File: config.mk
export PLATFORM = ihp-sg13g2
export DESIGN_NAME = mc_control_fsm_flat
export DESIGN_NICKNAME = d
export VERILOG_FILES = /design/src/rtl/mc_control_fsm_pkg.sv /design/src/rtl/mc_control_fsm_if.sv /design/src/rtl/mc_control_fsm_decode.sv /design/src/rtl/mc_control_fsm.sv /design/src/flat_wrapper.sv
export SDC_FILE = /design/constraint.sdc
export NUM_CORES = 1
export LEC_CHECK = 0
export BUFFER_PORTS_ARGS = -buffer_cell sg13g2_buf_2
export CAP_MARGIN = 30
export CORE_MARGIN = 20
export CORE_UTILIZATION = 51
export DETAILED_ROUTE_END_ITERATION = 8
export GPL_ROUTABILITY_DRIVEN = 0
export PLACE_DENSITY = 0.78
export SLEW_MARGIN = 40
export SYNTH_ARGS = -nofsm -noshare
export SYNTH_HDL_FRONTEND = slang
export SYNTH_SLANG_ARGS = --single-unit
File: constraint.sdc
create_clock -name clk -period 1.62 [get_ports clk]
set_input_delay 0.162 -clock clk [delete_from_list [all_inputs] [get_ports clk]]
set_output_delay 0.162 -clock clk [all_outputs]
set_load 0.005 [all_outputs]
File: src/rtl/mc_control_fsm_pkg.sv
// ============================================================================
// Module : mc_ctrl_pkg
// Shared state encoding, opcodes and select encodings for the multicycle
// control unit. Optional feature macro: MC_BNE_EN.
// Revision: 1.0
// ============================================================================
`default_nettype none

package mc_ctrl_pkg;

    typedef enum logic [3:0] {
        S_FETCH  = 4'd0,
        S_DECODE = 4'd1,
        S_MEMADR = 4'd2,
        S_MEMRD  = 4'd3,
        S_MEMWB  = 4'd4,
        S_MEMWR  = 4'd5,
        S_EXEC   = 4'd6,
        S_ALUWB  = 4'd7,
        S_BRANCH = 4'd8,
        S_ADDIEX = 4'd9,
        S_ADDIWB = 4'd10,
        S_JUMP   = 4'd11
    } state_t;

    localparam logic [5:0] c_OP_LW    = 6'b100011;
    localparam logic [5:0] c_OP_SW    = 6'b101011;
    localparam logic [5:0] c_OP_RTYPE = 6'b000000;
    localparam logic [5:0] c_OP_BEQ   = 6'b000100;
    localparam logic [5:0] c_OP_ADDI  = 6'b001000;
    localparam logic [5:0] c_OP_J     = 6'b000010;
    localparam logic [5:0] c_OP_BNE   = 6'b000101;

    localparam logic [1:0] c_ALUOP_ADD   = 2'b00;
    localparam logic [1:0] c_ALUOP_SUB   = 2'b01;
    localparam logic [1:0] c_ALUOP_FUNCT = 2'b10;

    localparam logic [1:0] c_SRCB_B     = 2'b00;
    localparam logic [1:0] c_SRCB_FOUR  = 2'b01;
    localparam logic [1:0] c_SRCB_IMM   = 2'b10;
    localparam logic [1:0] c_SRCB_IMMSH = 2'b11;

    localparam logic [1:0] c_PCSRC_ALU    = 2'b00;
    localparam logic [1:0] c_PCSRC_ALUOUT = 2'b01;
    localparam logic [1:0] c_PCSRC_JUMP   = 2'b10;

    // Successor of DECODE; FETCH doubles as the "unsupported opcode" answer.
    function automatic state_t decode_next(input logic [5:0] op);
        state_t nxt;
        case (op)
            c_OP_LW, c_OP_SW: nxt = S_MEMADR;
            c_OP_RTYPE:       nxt = S_EXEC;
            c_OP_BEQ:         nxt = S_BRANCH;
`ifdef MC_BNE_EN
            c_OP_BNE:         nxt = S_BRANCH;
`endif
            c_OP_ADDI:        nxt = S_ADDIEX;
            c_OP_J:           nxt = S_JUMP;
            default:          nxt = S_FETCH;
        endcase
        return nxt;
    endfunction

endpackage

`default_nettype wire

File: src/rtl/mc_control_fsm_if.sv
// ============================================================================
// Module : mc_control_fsm_if
// Control bundle between the multicycle control unit and its datapath.
// Revision: 1.0
// ============================================================================
`default_nettype none

interface mc_control_fsm_if #(
    parameter int RETIRE_W = 32
);
    logic [5:0]          op;
    logic                zero;
    logic                pc_en;
    logic                iord;
    logic                mem_write;
    logic                ir_write;
    logic                reg_dst;
    logic                mem_to_reg;
    logic                reg_write;
    logic                alu_src_a;
    logic [1:0]          alu_src_b;
    logic [1:0]          alu_op;
    logic [1:0]          pc_src;
    logic                illegal_op;
    logic [RETIRE_W-1:0] retired;

    modport master (
        input  op, zero,
        output pc_en, iord, mem_write, ir_write, reg_dst, mem_to_reg,
               reg_write, alu_src_a, alu_src_b, alu_op, pc_src,
               illegal_op, retired
    );

    modport slave (
        output op, zero,
        input  pc_en, iord, mem_write, ir_write, reg_dst, mem_to_reg,
               reg_write, alu_src_a, alu_src_b, alu_op, pc_src,
               illegal_op, retired
    );
endinterface

`default_nettype wire

File: src/rtl/mc_control_fsm_decode.sv
// ============================================================================
// Module : mc_ctrl_decode
// Combinational state -> control-vector decoder. Optional macro: MC_BNE_EN.
// Revision: 1.0
// ============================================================================
`default_nettype none

module mc_ctrl_decode
    import mc_ctrl_pkg::*;
(
    input  state_t     state_i,
    input  logic [5:0] op_i,
    input  logic       zero_i,
    input  logic       bne_i,
    output logic       pc_en_o,
    output logic       iord_o,
    output logic       mem_write_o,
    output logic       ir_write_o,
    output logic       reg_dst_o,
    output logic       mem_to_reg_o,
    output logic       reg_write_o,
    output logic       alu_src_a_o,
    output logic [1:0] alu_src_b_o,
    output logic [1:0] alu_op_o,
    output logic [1:0] pc_src_o,
    output logic       illegal_op_o
);

    always_comb begin
        pc_en_o      = 1'b0;
        iord_o       = 1'b0;
        mem_write_o  = 1'b0;
        ir_write_o   = 1'b0;
        reg_dst_o    = 1'b0;
        mem_to_reg_o = 1'b0;
        reg_write_o  = 1'b0;
        alu_src_a_o  = 1'b0;
        alu_src_b_o  = c_SRCB_B;
        alu_op_o     = c_ALUOP_ADD;
        pc_src_o     = c_PCSRC_ALU;
        illegal_op_o = 1'b0;
        case (state_i)
            S_FETCH: begin
                ir_write_o  = 1'b1;
                pc_en_o     = 1'b1;
                alu_src_b_o = c_SRCB_FOUR;
            end
            S_DECODE: begin
                alu_src_b_o  = c_SRCB_IMMSH;
                illegal_op_o = (decode_next(op_i) == S_FETCH);
            end
            S_MEMADR, S_ADDIEX: begin
                alu_src_a_o = 1'b1;
                alu_src_b_o = c_SRCB_IMM;
            end
            S_MEMRD: iord_o = 1'b1;
            S_MEMWB: begin
                mem_to_reg_o = 1'b1;
                reg_write_o  = 1'b1;
            end
            S_MEMWR: begin
                iord_o      = 1'b1;
                mem_write_o = 1'b1;
            end
            S_EXEC: begin
                alu_src_a_o = 1'b1;
                alu_op_o    = c_ALUOP_FUNCT;
            end
            S_ALUWB: begin
                reg_dst_o   = 1'b1;
                reg_write_o = 1'b1;
            end
            S_BRANCH: begin
                alu_src_a_o = 1'b1;
                alu_op_o    = c_ALUOP_SUB;
                pc_src_o    = c_PCSRC_ALUOUT;
                pc_en_o     = bne_i ? ~zero_i : zero_i;
            end
            S_ADDIWB: reg_write_o = 1'b1;
            S_JUMP: begin
                pc_src_o = c_PCSRC_JUMP;
                pc_en_o  = 1'b1;
            end
            default: ;
        endcase
    end

endmodule

`default_nettype wire

File: src/rtl/mc_control_fsm.sv
// ============================================================================
// Module : mc_control_fsm
// Multicycle MIPS control FSM with retired-instruction counter.
// Optional macro: MC_BNE_EN (bne support). Revision: 1.0
// ============================================================================
`default_nettype none

module mc_control_fsm
    import mc_ctrl_pkg::*;
#(
    parameter int RETIRE_W = 32
) (
    input  logic                clk,
    input  logic                reset,
    mc_control_fsm_if.master    bus
);

    state_t              state_q, state_d;
    logic                bne_q;
    logic [RETIRE_W-1:0] retired_q;
    logic                w_retire;

    always_comb begin
        state_d = state_q;
        case (state_q)
            S_FETCH:  state_d = S_DECODE;
            S_DECODE: state_d = decode_next(bus.op);
            S_MEMADR: state_d = (bus.op == c_OP_SW) ? S_MEMWR : S_MEMRD;
            S_MEMRD:  state_d = S_MEMWB;
            S_EXEC:   state_d = S_ALUWB;
            S_ADDIEX: state_d = S_ADDIWB;
            default:  state_d = S_FETCH;
        endcase
    end

    // Only completed instructions return to FETCH from beyond DECODE.
    assign w_retire = (state_d == S_FETCH) && (state_q != S_FETCH)
                   && (state_q != S_DECODE);

    always_ff @(posedge clk or posedge reset) begin
        if (reset) begin
            state_q   <= S_FETCH;
            bne_q     <= 1'b0;
            retired_q <= '0;
        end else begin
            state_q <= state_d;
            if (state_q == S_DECODE)
                bne_q <= (bus.op == c_OP_BNE);
            if (w_retire)
                retired_q <= retired_q + RETIRE_W'(1);
        end
    end

    mc_ctrl_decode u_decode (
        .state_i      (state_q),
        .op_i         (bus.op),
        .zero_i       (bus.zero),
        .bne_i        (bne_q),
        .pc_en_o      (bus.pc_en),
        .iord_o       (bus.iord),
        .mem_write_o  (bus.mem_write),
        .ir_write_o   (bus.ir_write),
        .reg_dst_o    (bus.reg_dst),
        .mem_to_reg_o (bus.mem_to_reg),
        .reg_write_o  (bus.reg_write),
        .alu_src_a_o  (bus.alu_src_a),
        .alu_src_b_o  (bus.alu_src_b),
        .alu_op_o     (bus.alu_op),
        .pc_src_o     (bus.pc_src),
        .illegal_op_o (bus.illegal_op)
    );

    assign bus.retired = retired_q;

endmodule

`default_nettype wire

File: src/flat_wrapper.sv
// flat-port wrapper written by rule: the top's interface ports become plain ports
module mc_control_fsm_flat import mc_ctrl_pkg::*;
#(
    parameter int RETIRE_W = 32
)
  (clk, reset, bus_op, bus_zero, bus_pc_en, bus_iord, bus_mem_write, bus_ir_write, bus_reg_dst, bus_mem_to_reg, bus_reg_write, bus_alu_src_a, bus_alu_src_b, bus_alu_op, bus_pc_src, bus_illegal_op, bus_retired);
  mc_control_fsm_if #(.RETIRE_W(RETIRE_W)) bus_i ();
  input  logic clk;
  input  logic reset;
  input wire logic [$bits(bus_i.op)-1:0] bus_op;
  input wire logic [$bits(bus_i.zero)-1:0] bus_zero;
  output wire logic [$bits(bus_i.pc_en)-1:0] bus_pc_en;
  output wire logic [$bits(bus_i.iord)-1:0] bus_iord;
  output wire logic [$bits(bus_i.mem_write)-1:0] bus_mem_write;
  output wire logic [$bits(bus_i.ir_write)-1:0] bus_ir_write;
  output wire logic [$bits(bus_i.reg_dst)-1:0] bus_reg_dst;
  output wire logic [$bits(bus_i.mem_to_reg)-1:0] bus_mem_to_reg;
  output wire logic [$bits(bus_i.reg_write)-1:0] bus_reg_write;
  output wire logic [$bits(bus_i.alu_src_a)-1:0] bus_alu_src_a;
  output wire logic [$bits(bus_i.alu_src_b)-1:0] bus_alu_src_b;
  output wire logic [$bits(bus_i.alu_op)-1:0] bus_alu_op;
  output wire logic [$bits(bus_i.pc_src)-1:0] bus_pc_src;
  output wire logic [$bits(bus_i.illegal_op)-1:0] bus_illegal_op;
  output wire logic [$bits(bus_i.retired)-1:0] bus_retired;
  assign bus_i.op = bus_op;
  assign bus_i.zero = bus_zero;
  assign bus_pc_en = bus_i.pc_en;
  assign bus_iord = bus_i.iord;
  assign bus_mem_write = bus_i.mem_write;
  assign bus_ir_write = bus_i.ir_write;
  assign bus_reg_dst = bus_i.reg_dst;
  assign bus_mem_to_reg = bus_i.mem_to_reg;
  assign bus_reg_write = bus_i.reg_write;
  assign bus_alu_src_a = bus_i.alu_src_a;
  assign bus_alu_src_b = bus_i.alu_src_b;
  assign bus_alu_op = bus_i.alu_op;
  assign bus_pc_src = bus_i.pc_src;
  assign bus_illegal_op = bus_i.illegal_op;
  assign bus_retired = bus_i.retired;
  mc_control_fsm #(.RETIRE_W(RETIRE_W)) u_core (.clk(clk), .reset(reset), .bus(bus_i));
endmodule
* After elaboration in Yosys (flattened, before gate mapping)
Cells that the tools add are included.
** Storage, ports and cells
- Flip-flop bits (word level) :: 37
- Bits of input ports :: 9
- Output and inout port bits :: 47
- Logic and storage cells :: 53
** Operators by class
- $add $sub $neg :: 1
- Eq/ne operators :: 18
- Mux-type cells :: 17
- Bitwise operators :: 1
- Reductions and logical operators :: 13
** Operator list (count)
- 32-bit by 1-bit adder with 32-bit output, second input constant :: 1
- 4-bit one-hot mux with 6 select lines :: 1
- 4-bit one-hot mux with 5 select lines :: 1
- 4-bit by 3-bit equality test with 1-bit output, second input constant :: 4
- 4-bit equality test, second input constant :: 4
- 6-bit by 3-bit equality test with 1-bit output, second input constant :: 2
- 6-bit equality test, second input constant :: 2
- 4-bit zero test :: 3
- 1-bit 2-to-1 mux :: 9
- 4-bit by 2-bit equality test with 1-bit output, second input constant :: 2
- 2-bit one-hot mux with 2 select lines :: 2
- 2-bit OR reduction :: 4
- 6-bit by 2-bit equality test with 1-bit output, second input constant :: 1
- 6-bit by 4-bit equality test with 1-bit output, second input constant :: 1
- 6-bit zero test :: 1
- 2-bit one-hot mux with 3 select lines :: 1
- 4-bit by 1-bit equality test with 1-bit output, second input constant :: 1
- 4-bit 2-to-1 mux :: 1
- 4-bit by 1-bit != test with 1-bit output, second input constant :: 1
- 4-bit nonzero test :: 1
- 4-bit OR reduction :: 1
- 3-bit 2-to-1 mux :: 1
- 3-bit OR reduction :: 1
- 1-bit logical AND :: 2
- 2 further kinds :: 2

* Depth between registers and ports, before layout
Gate-level depths: netlist of the first run.
- Depth after elaboration :: 7
- Depth in mapped cells :: 7
- Gate-level depth less buffers :: 5

* Modules after synthesis
From an unflattened synthesis of the first run, not the netlist that was laid out.
** Second synthesis, totals
- Cell total of the unflattened synthesis :: 199
- Area, all modules :: 3576.2 um^2
** Modules (own cells, without submodules)
- mc_control_fsm :: times used 1, cells an instance 162, area an instance 3186.1 um^2, seq. area each 1812.6 um^2
- mc_ctrl_decode :: times used 1, cells an instance 37, area an instance 390.1 um^2, seq. area each 0.0 um^2

* Worst setup path before layout of the first run
Ideal clock, no wire load.
- Kind :: reg2reg
- Start point :: register u_core.state_q[1]
- End point :: register u_core.retired_q[14], in the netlist u_core.bus.retired[14]
- Setup time :: 123 ps
- Data arrival time :: 1112 ps
- Data required time :: 1497 ps
- Setup slack :: 384 ps
- Stages on the path, launching flop included :: 8
- Buffers on the path :: 2
- Clock period less this slack :: 1236 ps
- Cell sequence :: dfrbpq_1 -> buf_16 -> nand2b_2 -> a21oi_2 -> nor4_2 -> buf_8 -> nand3_1 -> xnor2_1
** On the way
- Cells in the longest elaborated chain, start to end :: 5
- Elaborated cells between the ends (all ways) :: 12
- Classes of those cells :: 6 x eq/ne; 1 x mux; 5 x reduce/logical
** Ends and longest elaborated chain
- from (decl) :: line mc_control_fsm.sv:18 : state_t state_q, state_d;
- from (signal assigned) :: line mc_control_fsm.sv:46 : state_q <= state_d;
- 4-bit equality test (tied with other cells) :: line mc_control_fsm.sv:25 : case (state_q)
- 4-bit one-hot mux with 6 select lines :: line mc_control_fsm.sv:25
- 4-bit zero test :: line mc_control_fsm.sv:37 : assign w_retire = (state_d == S_FETCH) && (state_q != S_FETCH)
- 1-bit logical AND :: line mc_control_fsm.sv:37
- 1-bit logical AND * :: line mc_control_fsm.sv:38 : && (state_q != S_DECODE);
- to (signal assigned) :: line mc_control_fsm.sv:50 : retired_q <= retired_q + RETIRE_W'(1);
- to (decl) :: line mc_control_fsm.sv:20 : logic [RETIRE_W-1:0] retired_q;
Every way passes the cells marked *; elsewhere a longest branch is shown, timed or not.
A chain may end at the register's enable or synchronous reset.

* Worst setup path in the final report of the first run
- Start point :: register u_core.state_q[2]
- End point :: output port bus_pc_en
** On the way
- Cells in the longest elaborated chain, start to end :: 3
- Elaborated cells between the ends (all ways) :: 5
- Classes of those cells :: 2 x eq/ne; 1 x mux; 2 x reduce/logical
** Ends and longest elaborated chain
- 4-bit equality test or 4-bit zero test (tied branches) :: line mc_control_fsm_decode.sv:42 : case (state_i)
- 2-bit OR reduction (no line)
- 1-bit one-hot mux with 2 select lines * :: line mc_control_fsm_decode.sv:42
- to (decl) :: line flat_wrapper.sv:12 : output wire logic [$bits(bus_i.pc_en)-1:0] bus_pc_en;
Marks and branches as above.

==> results_dict.tcl, run 1 <==
set metrics [dict create \
    status "completed" \
    dieArea_um2 15000 \
    clk_latency_ps 220 \
    clock_path_buffers 2 \
    peakVddDrop_uv 4670 \
    syn_area_um2 3480 \
    grt_pass1_vias 1566 \
    grt_max_degree 9 \
    hold_viol_final 0 \
    die_x_um 123 \
    min_from "bus_op[5]" \
    drive_above_1_share 0.293 \
    hold_class "in2reg" \
    p_clk_frac 0.181 \
    r2r_cells 7 \
    wl_metal4_um 86 \
    rows 21 \
    finalPower_w 0.00222 \
    finClkSkew_ps 3.28 \
    cp_max_fo 7 \
    layout_commonest_cell "buf_2" \
    layout_min_cycle_time_ps 1390 \
    cts_buffers 9 \
    die_h_um 123 \
    syn_nets 192 \
    grt_overflow 0 \
    initial_utilization 0.534 \
    worst_slew_margin_rel 0.855 \
    rsz0062_at_grt "false" \
    switchingPower_w 0.000460 \
    p_leak_nw 176 \
    cp-start-kind "flop" \
    avgViaCountPerCell 5.91 \
    final_nets 264 \
    route.metal3.wl_mm 2.83 \
    drc 0 \
    drt_iter0_markers 78 \
    track_usage 0.0564 \
    via_count 1514 \
    power.density_nw_per_um2 542 \
    first_pass_iters 4 \
    regToRegSetupSlack_ps 270 \
    setup_viol 0 \
    path_clk_slew_ps 40 \
    crit_slowest_cell "nor3_1" \
    critPathBufInv 2 \
    tap_cells 0 \
    whs_path_depth 4 \
    period_share 0.856 \
    worstPathArrival_ps 1220 \
    finalSetupTns_ps 0 \
    slew_violations 0 \
    ctsResizeCount 0 \
    critPathKind "reg2out" \
    synth_xor_area_frac 0.146 \
    wl_mm 6.07 \
    clockRootBuffer "buf_4" \
    synth_cells 183 \
    grt_pass1_wl_mm 9.62 \
    pwr-share-seq 0.632 \
    antenna_found_initial 0 \
    cpLargestDelayFamily "simple AND/OR/NAND/NOR gates" \
    p_int_w 0.00176 \
    p_comb_frac 0.187 \
    core_area_um2 6520 \
    max-cap-violations 0 \
    crit_required_ps 1460 \
    drv_fanout 0 \
    cts.hold.buffers_added 0 \
    io_pins 56 \
    min_to "u_core.state_q[0]" \
    synth_comb_area_leader "simple AND/OR/NAND/NOR gates" \
    cts_setup_buffers 0 \
    worstMarginPinSlew_ps 363 \
    layout_common_cells "57 x buf_2, 37 x dfrbpq_1, 28 x xnor2_1" \
    crit_chain "buf_1 -> nor3_1 -> nor2b_1 -> nand2b_1 -> buf_2" \
    area_delta_synth_final_pct 17.7 \
    io_buffers 55 \
    post_drt_wl_per_cell_um 23.7 \
    syn_area_per_cell_um2 19.0 \
    htreeDepth 3 \
    hpwl_mm 4.91 \
    synth_simple_gate_area_frac 0.246 \
    cts_tree "built" \
    synth_cell_types 33 \
    ant_nets 0 \
    ys_warn_count 1 \
    slowest_delay_ps 260 \
    r2r_start "u_core.bus.retired[5]" \
    ys_ff_latch 37 \
    ys_seq_area_frac 0.521 \
    synth-compound-area-share 0.0397 \
    switching_share 0.207 \
    fmax_mhz 721 \
    wl_metal2_mm 3.15 \
    timing.rr.end "u_core.bus.retired[20]" \
    crit_path_end_kind "output pin" \
    diodes 0 \
    clkSinkCount 37 \
    synthMuxAreaShare 0.00522 \
]
[worst max-delay path by stage]
stage,start,to,slack (ps),cells after the start
2_1_floorplan,u_core.state_q[1],u_core.bus.retired[14],380,7
3_3_place_gp,u_core.bus.retired[5],u_core.bus.retired[20],330,7
3_5_place_dp,u_core.bus.retired[6],u_core.bus.retired[20],300,7
4_1_cts,u_core.state_q[2],bus_pc_en,230,6
5_1_grt,u_core.state_q[2],bus_pc_en,100,6
6_report,u_core.state_q[2],bus_pc_en,230,5
[sequential cells by signal, indices dropped and copies added (netlist names)]
register and flops:
u_core.bus.retired 32, u_core.state_q 4, u_core.bne_q 1
[layout make-up]
| type | instances | area (um^2) |
|---|---|---|
| Clock buffer | 9 | 131 |
| Timing Repair Buffer | 68 | 597 |
| Fill cell | 327 | 2420 |
| Multi-Input combinational cell | 136 | 1520 |
| Inverter | 3 | 16.3 |
| Clock inverter | 3 | 16.3 |
| Sequential cell | 37 | 1810 |
[through the flow]
step                      setup slack, ps  utilization  cells  instance area [um^2]  hold WS [ps]
after floorplan                       384            -    183                  3480           268
after global placement                328        0.605    244                  3940           271
after detailed placement              297        0.605    244                  3940           272
after CTS                             228        0.628    256                  4090           170
after global routing                  105        0.628    256                  4090           175
final                                 233        0.628    256                  4090           176
[layer usage]
layer	part of all wire	up-vias	global-route usage
Metal3	0.47	17	0.0917
Metal1	-	812	-
Metal2	0.52	685	0.140
Metal4	0.014	0	0
Metal5	0	-	0
[power by group through the flow]
stage,logic [W],clock network (W),registers (W)
after CTS,0.000418,0.000414,0.00140
after floorplan,0.000291,0,0.00140
final,0.000415,0.000401,0.00140
after detailed placement,0.000416,0,0.00142
after global placement,0.000422,0,0.00141
after global routing,0.000460,0.000449,0.00141
[synthesized netlist by cell type, drive strengths merged]
cell / n / share of area
a21o: 1 / 0.0037
a21oi: 6 / 0.017
nor2b: 2 / 0.0052
nand4: 12 / 0.038
nor2: 9 / 0.021
and4: 5 / 0.021
xor2: 7 / 0.029
inv: 3 / 0.0047
nor4: 6 / 0.022
buf: 7 / 0.037
nand2: 15 / 0.032
and3: 3 / 0.011
mux2: 1 / 0.0052
o21ai: 6 / 0.016
nor3: 8 / 0.023
a22oi: 1 / 0.0031
nand2b: 6 / 0.017
xnor2: 28 / 0.12
and2: 4 / 0.010
nand3: 14 / 0.037
or4: 1 / 0.0042
or3: 1 / 0.0042
dfrbpq: 37 / 0.52
[worst reg2reg max path, stage delays in order, from the launching register on]
cell,delay (ps)
dfrbpq_1,240
and4_2,230
nand3_1,110
nor4_2,150
buf_1,200
buf_1,110
nand3_1,90
xnor2_1,100
[cells by family (layout without fill, tap and decap cells)]
logic type	count (synthesis)	count (layout)
compound gates	14	14
mux	1	1
simple gates	86	86
buf+inv	10	83
flops	37	37
xor+xnor	35	35
Power figures use the tool's default switching activity.
==> run 2: changes to the inputs <==
--- a/config.mk
+++ b/config.mk
@@ -5,13 +5,14 @@
 export SDC_FILE = /design/constraint.sdc
 export NUM_CORES = 1
 export LEC_CHECK = 0
+export ABC_AREA = 1
 export BUFFER_PORTS_ARGS = -buffer_cell sg13g2_buf_2
 export CAP_MARGIN = 30
 export CORE_MARGIN = 20
 export CORE_UTILIZATION = 51
 export DETAILED_ROUTE_END_ITERATION = 8
 export GPL_ROUTABILITY_DRIVEN = 0
-export PLACE_DENSITY = 0.78
+export PLACE_DENSITY = 0.79
 export SLEW_MARGIN = 40
 export SYNTH_ARGS = -nofsm -noshare
 export SYNTH_HDL_FRONTEND = slang
==> run 2 against run 1 <==
Against the previous run:
- synthesized cell count up 17%
- via count is 3.1% higher
- final cell count grew 17%
- clock power grew 3%
- flip-flop and latch count stayed put
- combinational power increased by 5.3%
- global-route usage grew 0.59 points
- total power rose by 2.2%
- die area is 2.6% lower
- critical path depth rose by 4
- critical path type is now reg2reg
- largest cell class unchanged
- highest routed layer unchanged
==> results_dict.tcl, run 2 <==
set metrics [dict create \
    status "completed" \
    initial_utilization 0.549 \
    synth_cells 214 \
    synth_top_flop_cell "dfrbpq_1" \
    hold_viol_final 0 \
    clkSinkCount 37 \
    synth_commonest_cells "38 x inv_1, 37 x dfrbpq_1, 31 x nor2_1" \
    hold_class "in2reg" \
    hpwl_mm 5.00 \
    cts_tree "built" \
    postLayoutCellArea_um2 4140 \
    rsz0062_at_grt "true" \
    finalPower_w 0.00227 \
    grt_overflow 0 \
    io_buffers 55 \
    first_pass_iters 4 \
    fmax_mhz 640 \
    p_int_w 0.00176 \
    post_drt_wl_per_cell_um 20.9 \
    wl_metal2_mm 3.30 \
    min_from "bus_op[0]" \
    ys_seq_area_frac 0.542 \
    core_area_um2 6100 \
    hold_ws_ps 122 \
    htreeDepth 3 \
    syn_nets 223 \
    ant_nets 0 \
    cts.hold.buffers_added 0 \
    cp-startpoint "u_core.bus.retired[0]" \
    peakVddDrop_uv 4110 \
    worstPathArrival_ps 1660 \
    switching_share 0.223 \
    via_count 1561 \
    track_usage 0.0623 \
    clock_path_buffers 2 \
    p_leak_nw 143 \
    finClkSkew_ps 5.81 \
    cp-start-kind "flop" \
    worst_slew_margin_rel 0.900 \
    avgViaCountPerCell 5.22 \
    wl_metal4_um 72 \
    diodes 0 \
    slew_violations 0 \
    drc 0 \
    layout_common_cells "56 x buf_2, 41 x inv_1, 32 x dfrbpq_1" \
    synthTopCellsByArea "dfrbpq_1 54%, nor2_1 6.7%, inv_1 6.2%, xnor2_1 6.1%, nand2_1 5.6%" \
    path_clk_slew_ps 40 \
    area_delta_synth_final_pct 23.8 \
    dieArea_um2 14600 \
    antenna_found_initial 0 \
    fin_cells 299 \
    pwr-share-seq 0.626 \
    switchingPower_w 0.000505 \
    tap_cells 0 \
    clockRootBuffer "buf_4" \
    drive_above_1_share 0.271 \
    dp.cells 276 \
    largest_reg_flops 32 \
    worstMarginPinSlew_ps 252 \
    yosysMostFrequentCell "inv_1" \
    io_pins 56 \
    wl_mm 6.26 \
    drt_iter0_markers 51 \
    die_x_um 121 \
    synth_cell_types 21 \
    crit_required_ps 1720 \
    cp_max_fo 4 \
    crit_path_end_kind "flop" \
    p_clk_frac 0.182 \
    setup_viol 0 \
    syn_area_per_cell_um2 15.6 \
    critPathKind "reg2reg" \
    top_layer "Metal4" \
    p_comb_frac 0.193 \
    layout_commonest_cell "buf_2" \
    layout_min_cycle_time_ps 1560 \
    ys_ff_latch 37 \
    grt_pass1_wl_mm 9.67 \
    dpl_cell_area_um2 3890 \
    dp_slack_ps 28.9 \
    ys_warn_count 1 \
    grt_max_degree 9 \
    synth_area_leader_cell "dfrbpq_1" \
    clk_latency_ps 220 \
    worst_slack_ps 58.5 \
    die_h_um 121 \
    syn_area_um2 3340 \
    route.metal3.wl_mm 2.89 \
    final_nets 307 \
    power.density_nw_per_um2 548 \
    cts_buffers 9 \
    rows 20 \
    max-cap-violations 0 \
    fillers 317 \
    period_share 0.964 \
    synth_top_area_share 0.542 \
    drv_fanout 0 \
    grt_pass1_vias 1568 \
    r2r_start "u_core.bus.retired[0]" \
]
-- run 2: changes by cell type after synthesis, sizes merged, moves of 9 or more --
cell and change:
nand2 +15, inv +35, nor2 +26, nand3 -9
xnor2 -14, a21oi +9
-- run 2: final cells by class --
| cell class | instances | area, um^2 | share of cell area |
|---|---|---|---|
| multi-input combinational | 138 | 1320 | 0.320 |
| timing repair buffer | 74 | 639 | 0.154 |
| clock buffer | 9 | 131 | 0.0316 |
| inverter | 38 | 207 | 0.0500 |
| clock inverter | 3 | 16.3 | 0.00395 |
| sequential | 37 | 1820 | 0.440 |
-- run 2: power by group through the flow --
stage	combinational, W	clock (W)	sequential [W]
global route	0.000501	0.000461	0.00143
CTS	0.000414	0.000429	0.00141
detailed placement	0.000412	0	0.00143
floorplan	0.000212	0	0.00142
global placement	0.000404	0	0.00142
finish	0.000437	0.000412	0.00142
-- run 2: kinds of logic (layout without fill, tap and decap cells) --
logic type / Yosys count / count (layout) / share of synthesized area
flops: 37 / 37 / 0.542
buf+inv: 39 / 124 / 0.0640
xor+xnor: 21 / 21 / 0.0912
compound gates: 20 / 20 / 0.0543
simple gates: 97 / 97 / 0.249
-- run 2: repair_timing --
action / CTS / global route
setup buffers: 0 / 11
resized for setup: 0 / 6
endpoints found under the setup margin: 0 / 15
hold endpoints to repair: 0 / 0
-- run 2: routing by layer --
metal | track usage | vias to the layer above
Metal5 | 0 | -
Metal1 | - | 866
Metal3 | 0.105 | 20
Metal2 | 0.149 | 675
Metal4 | 0 | 0
-- run 2: final timing paths --
| path | endpoint | slack [ps] | cells past startpoint |
|---|---|---|---|
| min reg2reg | u_core.bus.retired[31] | 290 | 1 |
| max | u_core.bus.retired[31] | 60 | 9 |
| min | u_core.bne_q | 120 | 3 |
| min in group asynchronous | u_core.bne_q | 260 | 2 |
| max reg2reg | u_core.bus.retired[31] | 60 | 9 |
| max in group asynchronous | u_core.bus.retired[4] | 950 | 4 |
-- run 2: worst max-delay path, cell delays in order (launching register included) --
cell and delay (ps):
dfrbpq_2 210, nand2_2 50, nor2_2 70, nand4_1 190
nor3_2 160, nand4_1 150, buf_2 120, nor3_2 160
nand4_1 210, xnor2_1 130
-- run 2: through the flow --
step / util / setup TNS [ps]
floorplan: - / 0
global placement: 0.639 / 0
detailed placement: 0.639 / 0
CTS: 0.663 / 0
global route: 0.679 / -352
finish: 0.679 / 0
==> run 3: changes to the inputs <==
--- a/config.mk
+++ b/config.mk
@@ -9,10 +9,10 @@
 export BUFFER_PORTS_ARGS = -buffer_cell sg13g2_buf_2
 export CAP_MARGIN = 30
 export CORE_MARGIN = 20
-export CORE_UTILIZATION = 51
+export CORE_UTILIZATION = 49
 export DETAILED_ROUTE_END_ITERATION = 8
 export GPL_ROUTABILITY_DRIVEN = 0
-export PLACE_DENSITY = 0.79
+export PLACE_DENSITY = 0.76
 export SLEW_MARGIN = 40
 export SYNTH_ARGS = -nofsm -noshare
 export SYNTH_HDL_FRONTEND = slang
==> run 3 against run 2 <==
Against the previous run:
- worst hold slack improved by 7.0 ps
- critical path type unchanged
- global-route usage shrank 0.65 points
- final cell count fell by 1.0%
- via count down 0.19%
- sequential share of layout area rose by 0.16 points
- non-clock buffer count fell by 3
- combinational power is 4% lower
- first-iteration DRC count is 49% higher
- largest cell class unchanged
- die area increased by 2.7%
- critical path depth unchanged
- total power down 1.5%
- critical endpoint unchanged
==> results_dict.tcl, run 3 (same netlist as run 2, synthesis figures left out) <==
set metrics [dict create \
    status "completed" \
    setup_viol 0 \
    avgViaCountPerCell 5.26 \
    hold_class "in2reg" \
    worst_slew_margin_rel 0.901 \
    clockRootBuffer "buf_4" \
    initial_utilization 0.513 \
    track_usage 0.0558 \
    cp_max_fo 6 \
    max-cap-violations 0 \
    hpwl_mm 4.91 \
    crit_required_ps 1730 \
    fmax_mhz 661 \
    area_delta_synth_final_pct 23.0 \
    drive_above_1_share 0.264 \
    clock_path_buffers 2 \
    peakVddDrop_uv 3690 \
    period_share 0.934 \
    p_leak_nw 166 \
    cts_tree "built" \
    power.density_nw_per_um2 543 \
    cp-start-kind "flop" \
    layout_commonest_cell "buf_2" \
    hold_ws_ps 129 \
    path_clk_slew_ps 40 \
    io_buffers 55 \
    clkSinkCount 37 \
    io_pins 56 \
    finClkSkew_ps 4.25 \
    grt_overflow 0 \
    dieArea_um2 15000 \
    slew_violations 0 \
    diodes 0 \
    worstMarginPinSlew_ps 249 \
    dp_slack_ps 50.1 \
    layout_common_cells "56 x buf_2, 41 x inv_1, 35 x dfrbpq_1" \
    cts.hold.buffers_added 0 \
    clk_latency_ps 220 \
    postLayoutCellArea_um2 4110 \
    post_drt_wl_per_cell_um 20.4 \
    grt_max_degree 9 \
    layout_min_cycle_time_ps 1510 \
    via_count 1558 \
    first_pass_iters 4 \
    htreeDepth 3 \
    ant_nets 0 \
    hold_viol_final 0 \
    dpl_cell_area_um2 3910 \
    antenna_found_initial 0 \
    worstPathArrival_ps 1620 \
    tap_cells 0 \
    final_nets 304 \
    worst_slack_ps 107 \
    drt_iter0_markers 76 \
    drv_fanout 0 \
    critPathKind "reg2reg" \
    grt_pass1_vias 1550 \
    die_x_um 123 \
    rows 21 \
    largest_reg_flops 32 \
    core_area_um2 6520 \
    drc 0 \
    cts_buffers 9 \
    die_h_um 123 \
    wl_mm 6.04 \
    grt_pass1_wl_mm 9.17 \
    crit_path_end_kind "flop" \
]
==> run 3: area by class of cell <==
class,instances,area [um^2]
fill,370,2400
sequential,37,1820
multi-input combinational,138,1320
timing repair buffer,71,624
inverter,38,207
clock buffer,9,131
clock inverter,3,16.3
==> run 3: repair_timing <==
item                       4_1_cts  5_1_grt
setup buffers                    0        7
resized for setup                0        3
setup endpoints to repair        0        9
==> run 3: final timing paths <==
path | end | cells past startpoint | slack (ps) | start
setup reg to reg | u_core.bus.retired[31] | 9 | 110 | u_core.bus.retired[0]
hold / removal | u_core.bne_q | 3 | 130 | bus_op[0]
setup / recovery | u_core.bus.retired[31] | 9 | 110 | u_core.bus.retired[0]
hold reg to reg | u_core.bus.retired[6] | 1 | 290 | u_core.bus.retired[6]
max in group asynchronous | u_core.bus.retired[4] | 4 | 930 | reset
min in group asynchronous | u_core.bus.retired[30] | 2 | 240 | reset
==> run 3: where the power goes <==
group,total (W),internal (W),switching [W]
Combinational,0.000419,0.000183,0.000235
Sequential,0.00141,0.00135,0.0000542
Clock,0.000405,0.000208,0.000196
Total,0.00223,0.00175,0.000486
==> run 3: metal layers <==
metal	wire length, um	GRT usage	vias up
Metal1	-	-	866
Metal2	3240	0.142	678
Metal3	2760	0.0882	14
Metal4	44	0	0
Metal5	0	0	-
==> run 3: worst max-delay path, stage by stage, from the launching register on <==
cell      delay, ps
dfrbpq_1        210
nand2_2          60
nor2_2           80
nand4_1         180
nor3_2          130
nand4_1         110
buf_2           130
nor3_2          170
nand4_1         200
xnor2_1         120
==> run 3: metrics by stage <==
step	TNS [ps]	utilization	power (W)	cells
after detailed placement	0	0.600	0.00184	277
after CTS	0	0.622	0.00224	289
after global routing	-34.7	0.631	0.00234	296
final	0	0.631	0.00223	296
after floorplan	0	-	0.00163	214
after global placement	0	0.600	0.00183	277
